===== config.mk =====
export PLATFORM = asap7
export DESIGN_NAME = dfd_clk_en_ctrl
export DESIGN_NICKNAME = d
export VERILOG_FILES = /design/src/rtl/dfd_clk_en_ctrl.sv
export SDC_FILE = /design/constraint.sdc
export NUM_CORES = 1
export LEC_CHECK = 0
export BUFFER_PORTS_ARGS = -buffer_cell BUFx2_ASAP7_75t_R
export CAP_MARGIN = 15
export CORE_ASPECT_RATIO = 0.7
export CORE_UTILIZATION = 35
export CORNER = BC
export DETAILED_ROUTE_END_ITERATION = 8
export SLEW_MARGIN = 30
export SYNTH_ARGS = -nofsm -noshare
export SYNTH_HDL_FRONTEND = slang
export SYNTH_SLANG_ARGS = --single-unit
export TNS_END_PERCENT = 100

===== constraint.sdc =====
# times in ps, capacitances in fF
create_clock -name clk -period 710 [get_ports clk]
set_clock_uncertainty 15 [all_clocks]
set_input_delay 71 -clock clk [delete_from_list [all_inputs] [get_ports clk]]
set_output_delay 71 -clock clk [all_outputs]
set_load 2 [all_outputs]

===== src/rtl/dfd_clk_en_ctrl.sv =====
// Activity-based clock-enable controller for a bank of generic_ccg cells: one small FSM per domain
// gates the domain after a programmable idle time and acks wake requests only once the clock is back.
//
//   state   | meaning
//   --------+-----------------------------------------------------------
//   ST_RUN  | clock enabled, domain busy or requested
//   ST_IDLE | clock enabled, counting down idle cycles before gating
//   ST_OFF  | clock gated
//   ST_WAKE | clock re-enabled, waiting for the ccg enable flop to settle

module dfd_clk_en_ctrl #(
   parameter int NUM_DOM  = 4,
   parameter int IDLE_CYC = 16,
   parameter int WAKE_CYC = 2,
   parameter int EVT_W    = 16
) (
   input  logic               clk,
   input  logic               rst,
   input  logic [NUM_DOM-1:0] active,
   input  logic [NUM_DOM-1:0] wake_req,
   input  logic               csr_force_on,
   input  logic               csr_cnt_clr,
   output logic [NUM_DOM-1:0] clk_en,
   output logic               hyst_out,
   output logic               force_en_out,
   output logic [NUM_DOM-1:0] wake_ack,
   output logic [NUM_DOM-1:0] gated_sts,
   output logic [EVT_W-1:0]   gate_evt_cnt
);

   localparam int IC_W  = $clog2(IDLE_CYC + 1);
   localparam int WC_W  = $clog2(WAKE_CYC + 1);
   localparam int PC_W  = $clog2(NUM_DOM + 1);
   localparam int SUM_W = ((EVT_W > PC_W) ? EVT_W : PC_W) + 1;

   localparam logic [1:0] ST_RUN  = 2'd0;
   localparam logic [1:0] ST_IDLE = 2'd1;
   localparam logic [1:0] ST_OFF  = 2'd2;
   localparam logic [1:0] ST_WAKE = 2'd3;

   logic [NUM_DOM-1:0] wk;
   logic [NUM_DOM-1:0] to_off;
   logic [PC_W-1:0]    evt_inc;
   logic [SUM_W-1:0]   evt_sum;
   logic               evt_sat;

   assign wk       = active | wake_req | {NUM_DOM{csr_force_on}};
   assign hyst_out = |wake_req;

   for (genvar i = 0; i < NUM_DOM; i++) begin : g_dom
      logic [1:0]      state_q;
      logic [IC_W-1:0] idle_cnt_q;
      logic [WC_W-1:0] wake_cnt_q;

      always_ff @(posedge clk) begin
         if (rst) begin
            state_q    <= ST_RUN;
            idle_cnt_q <= '0;
            wake_cnt_q <= '0;
         end else begin
            case (state_q)
               ST_RUN: begin
                  if (!wk[i]) begin
                     state_q    <= ST_IDLE;
                     idle_cnt_q <= IC_W'(IDLE_CYC - 1);
                  end
               end
               ST_IDLE: begin
                  if (wk[i]) begin
                     state_q <= ST_RUN;
                  end else if (idle_cnt_q == '0) begin
                     state_q <= ST_OFF;
                  end else begin
                     idle_cnt_q <= idle_cnt_q - IC_W'(1);
                  end
               end
               ST_OFF: begin
                  if (wk[i]) begin
                     state_q    <= ST_WAKE;
                     wake_cnt_q <= WC_W'(WAKE_CYC - 1);
                  end
               end
               default: begin
                  // WAKE always runs to completion so the ccg flop is settled before RUN
                  if (wake_cnt_q == '0) begin
                     state_q <= ST_RUN;
                  end else begin
                     wake_cnt_q <= wake_cnt_q - WC_W'(1);
                  end
               end
            endcase
         end
      end

      assign to_off[i]    = (state_q == ST_IDLE) & ~wk[i] & (idle_cnt_q == '0);
      assign clk_en[i]    = (state_q != ST_OFF);
      assign gated_sts[i] = (state_q == ST_OFF);
      assign wake_ack[i]  = wake_req[i] & (state_q == ST_RUN) & ~rst;
   end

   always_comb begin
      evt_inc = '0;
      for (int i = 0; i < NUM_DOM; i++) begin
         evt_inc = evt_inc + PC_W'(to_off[i]);
      end
   end

   assign evt_sum = SUM_W'(gate_evt_cnt) + SUM_W'(evt_inc);
   assign evt_sat = (evt_sum > SUM_W'({EVT_W{1'b1}}));

   always_ff @(posedge clk) begin
      if (rst) begin
         gate_evt_cnt <= '0;
         force_en_out <= 1'b1;
      end else begin
         force_en_out <= csr_force_on;
         if (csr_cnt_clr) begin
            gate_evt_cnt <= '0;
         end else if (evt_sat) begin
            gate_evt_cnt <= '1;
         end else begin
            gate_evt_cnt <= evt_sum[EVT_W-1:0];
         end
      end
   end

endmodule


# [Word-level counts from Yosys, hierarchy flattened]
# Cells that the tools add are included.
[totals] ff_bits=53 in_bits=12 out_inout_bits=30 word_cells=181
[op_classes] addsub=12 magnitude_cmp=1 n_eq_ne=36 mux=53 bitwise_logic=27 n_reduce_logical=38
[ops] op="$mux 5" count=12
[ops] op="$mux 2" count=28
[ops] op="$ne 2x2->1 const B" count=20
[ops] op="$pmux 5 s2" count=4
[ops] op="$reduce_and 4->1" count=8
[ops] op="$pmux 2 s3" count=4
[ops] op="$logic_not 5->1" count=4
[ops] op="$sub 5x1->5 const B" count=4
[ops] op="$add 16x3->17" count=1
[ops] op="$gt 17x16->1 const B" count=1
[ops] op="$and 1x1->1" count=16
[ops] op="$logic_not 2->1" count=8
[ops] op="$mux 16" count=1
[ops] op="$pmux 2 s2" count=4
[ops] op="$reduce_bool 4->1" count=4
[ops] op="$reduce_and 3->1" count=4
[ops] op="$reduce_or 2->1" count=5
[ops] op="$not 1->1" count=9
[ops] op="$eq 2x1->1 const B" count=4
[ops] op="$eq 2x2->1 const B" count=4
[ops] op="$ne 2x1->1 const B" count=4
[ops] op="$or 4x4->4" count=2
[ops] op="$reduce_bool 2->1" count=4
[ops] op="$sub 2x1->2 const B" count=4
[ops] op="6 further kinds" count=8

# [Longest topological paths before layout]
# Gate-level depths: netlist of run 1.
[logic_depth] ltp_word=11 ltp_mapped=12 depth_no_buf=11

# [Worst setup path after synthesis of run 1]
# Ideal clock, no wire load.
[synth_path] path_kind="input-to-reg" start="input csr_force_on" end="register gate_evt_cnt[14]" setup_time_ps=15.2 t_arrival_ps=379.7 t_required_ps=679.8 slack_ps=300.2 stages=12 n_path_buf=2 path_cell_list="BUFx2 -> OR3x1 -> BUFx2 -> OR4x1 -> FAx1 -> FAx1 -> FAx1 -> INVx1 -> OR5x1 -> OR4x1 -> XNOR2x2 -> AO21x1"
[synth_via] elab_chain_cells=10 elab_cells_between_ends=19 cone_classes="add/sub: 4; order compare: 1; mux: 1; bitwise: 13"
[synth_rtl] element="start: declaration" line="21" text="input logic csr_force_on,"
[synth_rtl] element="$or 4x4->4 (*)" line="47" text="assign wk = active | wake_req | {NUM_DOM{csr_force_on}};"
[synth_rtl] element="$not 1->1" line="95" text="assign to_off[i] = (state_q == ST_IDLE) & ~wk[i] & (idle_cnt_q == '0);"
[synth_rtl] element="$and 1x1->1 (2 in a row)" line="95"
[synth_rtl] element="$add 1x1->2" line="104" text="evt_inc = evt_inc + PC_W'(to_off[i]);"
[synth_rtl] element="$add 2x1->3" line="104"
[synth_rtl] element="$add 3x1->3 (*)" line="104"
[synth_rtl] element="$add 16x3->17 (*)" line="108" text="assign evt_sum = SUM_W'(gate_evt_cnt) + SUM_W'(evt_inc);"
[synth_rtl] element="$gt 17x16->1" line="109" text="assign evt_sat = (evt_sum > SUM_W'({EVT_W{1'b1}}));"
[synth_rtl] element="$mux 16 (*)" line="119" text="end else if (evt_sat) begin"
[synth_rtl] element="end signal: assignment" line="122" text="gate_evt_cnt <= evt_sum[EVT_W-1:0];"
[synth_rtl] element="end: declaration" line="28" text="output logic [EVT_W-1:0] gate_evt_cnt"
# Every way passes the cells marked *; elsewhere a longest branch is shown, timed or not.
# A chain may end at the register's enable or synchronous reset.

# [Worst setup path after layout of run 1]
[layout_path] start="register g_dom[2].idle_cnt_q[0]" end="register gate_evt_cnt[14]"
[layout_via] elab_chain_cells=7
[layout_rtl] element="start: declaration" line="52" text="logic [IC_W-1:0] idle_cnt_q;"
[layout_rtl] element="start signal: assignment" line="65" text="idle_cnt_q <= IC_W'(IDLE_CYC - 1);"
[layout_rtl] element="start signal: assignment" line="74" text="idle_cnt_q <= idle_cnt_q - IC_W'(1);"
[layout_rtl] element="$logic_not 5->1 (*)" line="95"
[layout_rtl] element="$and 1x1->1 (*)" line="95"
[layout_rtl] element="$add 2x1->3 (*)" line="104"
[layout_rtl] element="$add 3x1->3 (*)" line="104"
[layout_rtl] element="$add 16x3->17 (*)" line="108"
[layout_rtl] element="$gt 17x16->1" line="109"
[layout_rtl] element="$mux 16 (*)" line="119"
# Marked as above.

==> results of run 1 <==
## final timing paths
path                                          endpoint  depth (start not counted)  slack [ps]
worst max register to register        gate_evt_cnt[14]                         11         331
worst max-delay path                  gate_evt_cnt[14]                         11         331
worst min register to register  g_dom[1].idle_cnt_q[4]                          1          22
worst min-delay path            g_dom[1].idle_cnt_q[4]                          1          22
## through the flow
step	cell area [um^2]	hold slack, ps	power, uW	setup WS, ps
floorplan	41.63	19.79	142.2	300.2
global placement	45.59	20.95	146.3	289.7
detailed placement	45.59	21.52	146.4	285.0
CTS	46.36	22.09	203.7	331.7
global route	46.36	24.61	207.7	317.0
finish	46.36	21.91	202.0	330.7
## metal layers
layer	track usage, %	wire length [um]
M2	14.19	342
M3	9.734	325
M4	1.740	50
M5	1.583	31
M6	0	0
M7	0	0
## registers in the layout, summed over array words and instances (netlist names)
signal	flops
force_en_out	1
g_dom.idle_cnt_q	20
g_dom.state_q	8
g_dom.wake_cnt_q	8
gate_evt_cnt	16
## cell families (layout without fill, tap and decap cells)
group | Yosys count | in the layout | synth area share [%]
compound gates | 83 | 83 | 22.31
xor+xnor | 10 | 10 | 3.853
fa+ha+maj | 4 | 4 | 1.786
buf+inv | 75 | 112 | 8.897
flops | 53 | 53 | 37.13
simple gates | 113 | 113 | 26.02
## where the power goes
part / internal (uW) / total, uW / switching [uW]
combinational: 10.3 / 23.6 / 13.3
sequential: 115 / 118 / 3.27
clock: 23.0 / 60.2 / 37.2
## final cells by class
| cell class | instances | area [um^2] | share of cell area, % |
|---|---|---|---|
| multi-input cells | 210 | 22.47 | 48.46 |
| flip-flops and latches | 53 | 15.45 | 33.33 |
| repair buffers | 41 | 2.989 | 6.447 |
| inverters | 63 | 2.756 | 5.943 |
| well taps | 66 | 1.925 | 4.151 |
| clock buffers | 7 | 0.6998 | 1.509 |
| clock inverters | 1 | 0.07290 | 0.1572 |
## placed cells by master (no fill, tap or decap), types with 4 or more instances in the layout
| cell type | Yosys | final |
|---|---|---|
| OR2x2 | 8 | 8 |
| BUFx4 | 0 | 5 |
| XNOR2x2 | 10 | 10 |
| OR5x1 | 4 | 4 |
| AND4x1 | 6 | 6 |
| AO21x1 | 20 | 20 |
| OA21x2 | 21 | 21 |
| OAI21x1 | 10 | 10 |
| INVx1 | 63 | 63 |
| OR3x1 | 23 | 23 |
| AOI211x1 | 8 | 8 |
| NOR2x1 | 12 | 12 |
| AOI21x1 | 10 | 10 |
| AND3x1 | 14 | 14 |
| NAND2x1 | 11 | 11 |
| DFFHQNx1 | 53 | 53 |
| NOR3x1 | 4 | 4 |
| AND2x2 | 12 | 12 |
| BUFx2 | 11 | 42 |
| OA211x2 | 13 | 13 |
| OR4x1 | 11 | 11 |
==> results_dict.tcl, run 1 <==
set metrics [dict create \
    wl_um 749 \
    status "finished, final reports clean" \
    drcViolationCount 0 \
    grt_start_max_net_pins 28 \
    track_usage_pct 5.568 \
    postCtsHoldBufs 0 \
    ys_warn_count 1 \
    fill_cells 556 \
    vias 3001 \
    final.period_utilization_pct 53.43 \
    grt_pass1_vias 2719 \
    rsz0062_at_grt "false" \
    synthCells 338 \
    yosysTopAreaCell "DFFHQNx1" \
    p_leak_uw 0.02946 \
    layout.nets 389 \
    crit_buf_inv 1 \
    pin_count 42 \
    slew_viol_final 0 \
    p_per_area_nw_per_um2 4356 \
    initial_core_util_pct 36.05 \
    cts_tree "built" \
    clk_latency_ps 44 \
    maxCapViolCount 0 \
    clkSlewWorstSetupHoldPaths_ps 23 \
    synth_async_sr_flop_share_pct 0 \
    synthFlopType "DFFHQNx1" \
    ys_types 29 \
    clk_path_buf_depth 2 \
    tns_ps 0 \
    startpoint "g_dom[2].idle_cnt_q[0]" \
    overflow 0 \
    die_h_um 11.12 \
    die_x_um 15.03 \
    cp_slowest_cell "DFFHQNx1" \
    postCtsResizedCells 0 \
    fmax_mhz 2636 \
    drt-initial-drc-count 79 \
    drive_gt1_share_pct 31.47 \
    ir_drop_mv 1.038 \
    critPathMaxStageDelay_ps 50 \
    path_max_fanout 5 \
    cts_setup_buffers 0 \
    hp-class "flip-flop to flip-flop" \
    worstMarginPinSlew_ps 99.94 \
    max-slew-margin-rel_pct 68.77 \
    dp.cells 433 \
    netlist_top_cells_area "DFFHQNx1 (37%), INVx1 (6.6%), OA21x2 (5.1%)" \
    cts-root-buf "BUFx4" \
    finalSetupViolCount 0 \
    worstPathCellList "AND3x1 > NAND3x1 > OR3x1 > FAx1 > FAx1 > FAx1 > INVx1 > OR5x1 > OR4x1 > XNOR2x2 > AO21x1" \
    post-dp-hpwl_um 548.4 \
    drt_pass1_iterations 4 \
    synth_area_um2 41.63 \
    r2r_start "g_dom[2].idle_cnt_q[0]" \
    die_area_um2 167.2 \
    antenna_cells 0 \
    clkSinkCount 53 \
    yosysSeqAreaShare_pct 37.13 \
    syn_nets 353 \
    viasPerCell 6.805 \
    synth_common_cells "INVx1 (63), DFFHQNx1 (53), OR3x1 (23), OA21x2 (21), AO21x1 (20)" \
    endpoint_kind "flip-flop" \
    synth.most_common_cell "INVx1" \
    hold_viol 0 \
    ant_nets 0 \
    layout.cells.non_filler 441 \
    ys_ff_latch 53 \
    required_ps 732 \
    grt_pass1_wl_mm 1.235 \
    worstSetupPathType "flip-flop to flip-flop" \
    area_growth_pct 11.38 \
    synth_top_area_share_pct 37.13 \
    wl_per_cell_um 1.698 \
    critPathMostFrequentCell "FAx1" \
    h-tree-depth 2 \
    rows 33 \
    utilization_pct 40.15 \
    finalCriticalPeriod_ps 379.3 \
    avgSynthCellArea_um2 0.1232 \
    core_area_um2 115.5 \
    critPathArrivalTime_ps 402 \
    io_buffers 41 \
    start_kind "flip-flop" \
    path_delay_family "simple AND/OR/NAND/NOR gates" \
    numCtsBuffers 5 \
    hold_start "g_dom[1].idle_cnt_q[4]" \
    gp_congestion 0.4979 \
]
Note: power is estimated with default switching activity, not from simulation.
==> inputs of run 2 (changes only) <==
--- a/config.mk
+++ b/config.mk
@@ -5,6 +5,7 @@
 export SDC_FILE = /design/constraint.sdc
 export NUM_CORES = 1
 export LEC_CHECK = 0
+export ABC_AREA = 1
 export BUFFER_PORTS_ARGS = -buffer_cell BUFx2_ASAP7_75t_R
 export CAP_MARGIN = 15
 export CORE_ASPECT_RATIO = 0.7
==> constraint.sdc (replaced) <==
# times in ps, capacitances in fF
create_clock -name clk -period 310 [get_ports clk]
set_clock_uncertainty 15 [all_clocks]
set_input_delay 31 -clock clk [delete_from_list [all_inputs] [get_ports clk]]
set_output_delay 31 -clock clk [all_outputs]
set_load 2 [all_outputs]
==> results_dict.tcl, run 2 <==
set metrics [dict create \
    fmax_mhz 3035 \
    tns_ps -185.9 \
    core_area_um2 137.5 \
    critPathMostFrequentCell "NAND2x2" \
    die_area_um2 194.0 \
    rr_worst_depth 13 \
    ys_types 29 \
    track_usage_pct 5.764 \
    required_ps 327 \
    drt-initial-drc-count 48 \
    violations "setup timing" \
    grt_start_max_net_pins 23 \
    yosysTopAreaCell "DFFHQNx1" \
    hp-class "input port to flip-flop" \
    viasPerCell 6.071 \
    synth.most_common_cell "INVx1" \
    post-dp-hpwl_um 692.2 \
    die_x_um 16.23 \
    area_growth_pct 20.32 \
    clkSlewWorstSetupHoldPaths_ps 23 \
    grt_pass1_wl_mm 1.468 \
    wl_per_cell_um 1.539 \
    wl_um 868 \
    worstSetupPathType "flip-flop to flip-flop" \
    path_max_fanout 4 \
    clkSinkCount 53 \
    p_leak_uw 0.04102 \
    synth_common_cells "INVx1 (61), NAND2x1 (59), DFFHQNx1 (53), AOI21x1 (39), NOR2x1 (35)" \
    rows 36 \
    start_kind "flip-flop" \
    maxCapViolCount 0 \
    r2r_slack_ps -20 \
    synth_async_sr_flop_share_pct 0 \
    yosysSeqAreaShare_pct 31.17 \
    layout_commonest_cell "INVx1" \
    r2r_start "g_dom[0].idle_cnt_q[2]" \
    max-slew-margin-rel_pct 72.59 \
    clk_path_buf_depth 2 \
    syn_nets 423 \
    antenna_cells 0 \
    final.period_utilization_pct 106.3 \
    holdPathEnd "g_dom[0].idle_cnt_q[2]" \
    fin_ws_ps -19.50 \
    synth_area_um2 49.59 \
    drcViolationCount 0 \
    critPathMaxStageDelay_ps 46 \
    endpoint_kind "flip-flop" \
    finalSetupViolCount 15 \
    worstMarginPinSlew_ps 87.70 \
    drt_pass1_iterations 4 \
    ys_ff_latch 53 \
    ys_warn_count 1 \
    netlist_top_cells_area "DFFHQNx1 (31%), NAND2x1 (10%), AOI21x1 (9.2%)" \
    largest_reg_flops 20 \
    holdPathStages 3 \
    gp_congestion 0.5333 \
    overflow 0 \
    avgSynthCellArea_um2 0.1215 \
    layout.nets 506 \
    layout.cells.non_filler 564 \
    clk_latency_ps 45 \
    status "finished, violations left" \
    postCtsHoldBufs 0 \
    path_delay_family "simple AND/OR/NAND/NOR gates" \
    rsz0062_at_grt "true" \
    cp_slowest_cell "FAx1" \
    hold_start "rst" \
    crit_buf_inv 2 \
    place_worst_setup_slack_ps -26.56 \
    worstPathCellList "AND3x4 > NAND2x2 > OR4x1 > FAx1 > FAx1 > BUFx3 > AOI21x1 > NAND2x2 > NOR2x2 > BUFx6f > NAND2x2 > XOR2x2 > AOI21x1" \
    p_per_area_nw_per_um2 9153 \
    slew_viol_final 0 \
    pin_count 42 \
    synthFlopType "DFFHQNx1" \
    synthCells 408 \
    hold_viol 0 \
    die_h_um 11.96 \
    dp.cells 552 \
    finalCriticalPeriod_ps 329.5 \
    top_register "g_dom.idle_cnt_q" \
    io_buffers 41 \
    stdcell_area_um2 59.66 \
    place_area_um2 58.01 \
    grt_pass1_vias 3281 \
    critPathArrivalTime_ps 347 \
    cts_tree "built" \
    vias 3424 \
    drive_gt1_share_pct 34.15 \
    final_cell_mix "INVx1 (58), NAND2x1 (57), DFFHQNx1 (52)" \
    initial_core_util_pct 36.06 \
    utilization_pct 43.38 \
    reg_top3 "g_dom.idle_cnt_q (20), gate_evt_cnt (16)" \
    ir_drop_mv 2.489 \
    synth_top_area_share_pct 31.17 \
    numCtsBuffers 5 \
    h-tree-depth 2 \
    ant_nets 0 \
    cts-root-buf "BUFx4" \
    worstReg2RegEnd "gate_evt_cnt[12]" \
]
## run 2: cell count changes after synthesis, moves of 10 or more
cell	change
AOI21x1	+29
NOR2x1	+23
OR3x1	-21
OA211x2	-13
OA21x2	-11
NAND3x1	+10
XOR2x2	+17
OAI21x1	+16
NAND2x1	+48
## run 2: worst max path at each step
stage	to	from	depth (start not counted)
floorplan	gate_evt_cnt[14]	g_dom[0].idle_cnt_q[0]	13
global placement	gate_evt_cnt[14]	csr_force_on	15
detailed placement	gate_evt_cnt[14]	csr_force_on	15
CTS	gate_evt_cnt[14]	g_dom[0].idle_cnt_q[2]	13
global route	gate_evt_cnt[14]	g_dom[0].idle_cnt_q[2]	13
finish	gate_evt_cnt[12]	g_dom[0].idle_cnt_q[2]	13
## run 2: cells by family (layout without fill, tap and decap cells)
| family | Yosys count | after routing | share of synthesized area (%) |
|---|---|---|---|
| AOI/OAI and AO/OA | 89 | 89 | 19.82 |
| xor gates and xnor gates | 18 | 18 | 5.822 |
| adders and majority gates | 3 | 3 | 1.235 |
| buffers and inverters | 82 | 166 | 9.115 |
| DFF | 53 | 53 | 31.17 |
| and+or+nand+nor | 163 | 163 | 32.84 |
## run 2: metrics by stage
stage	hold WS [ps]	total power, uW
6_report	8.282	546.1
5_1_grt	10.19	561.3
4_1_cts	9.655	548.4
3_5_place_dp	22.69	379.1
3_3_place_gp	21.63	378.5
2_1_floorplan	20.33	357.7
## run 2: layout make-up
| type | instances | area, um^2 |
|---|---|---|
| Timing Repair Buffer | 91 | 7.596 |
| Sequential cell | 53 | 15.47 |
| Tap cell | 72 | 2.100 |
| Clock buffer | 8 | 1.094 |
| Inverter | 67 | 3.120 |
| Multi-Input combinational cell | 273 | 30.28 |
| Fill cell | 695 | 77.86 |
## run 2: what timing repair did
action                                  CTS  global route
gates resized for setup                   3             0
pin swaps                                 9             5
endpoints found under the setup margin   16            16
setup buffers                             2             2
## run 2: routing by layer
layer	vias up	wire length, um	track usage, %
M1	1440	-	-
M2	1823	408	14.59
M3	123	375	10.35
M4	38	53	1.720
M5	0	30	1.497
M6	0	0	0
M7	-	0	0
## run 2: power by group
group          internal (uW)  total [uW]  switching (uW)  leakage [uW]
clock network           90.0         176            86.3      0.000924
logic                   45.0         101            55.8        0.0314
registers                264         269            5.23       0.00873
total                    399         546             147        0.0410
## run 2: worst register-to-register path: cells and delay by family (launching register included)
family | cells | stage delay [ps]
AOI/OAI and AO/OA | 2 | 19
xor gates and xnor gates | 1 | 21
adders and majority gates | 2 | 80
buffers and inverters | 2 | 39
DFF | 1 | 44
and+or+nand+nor | 6 | 99
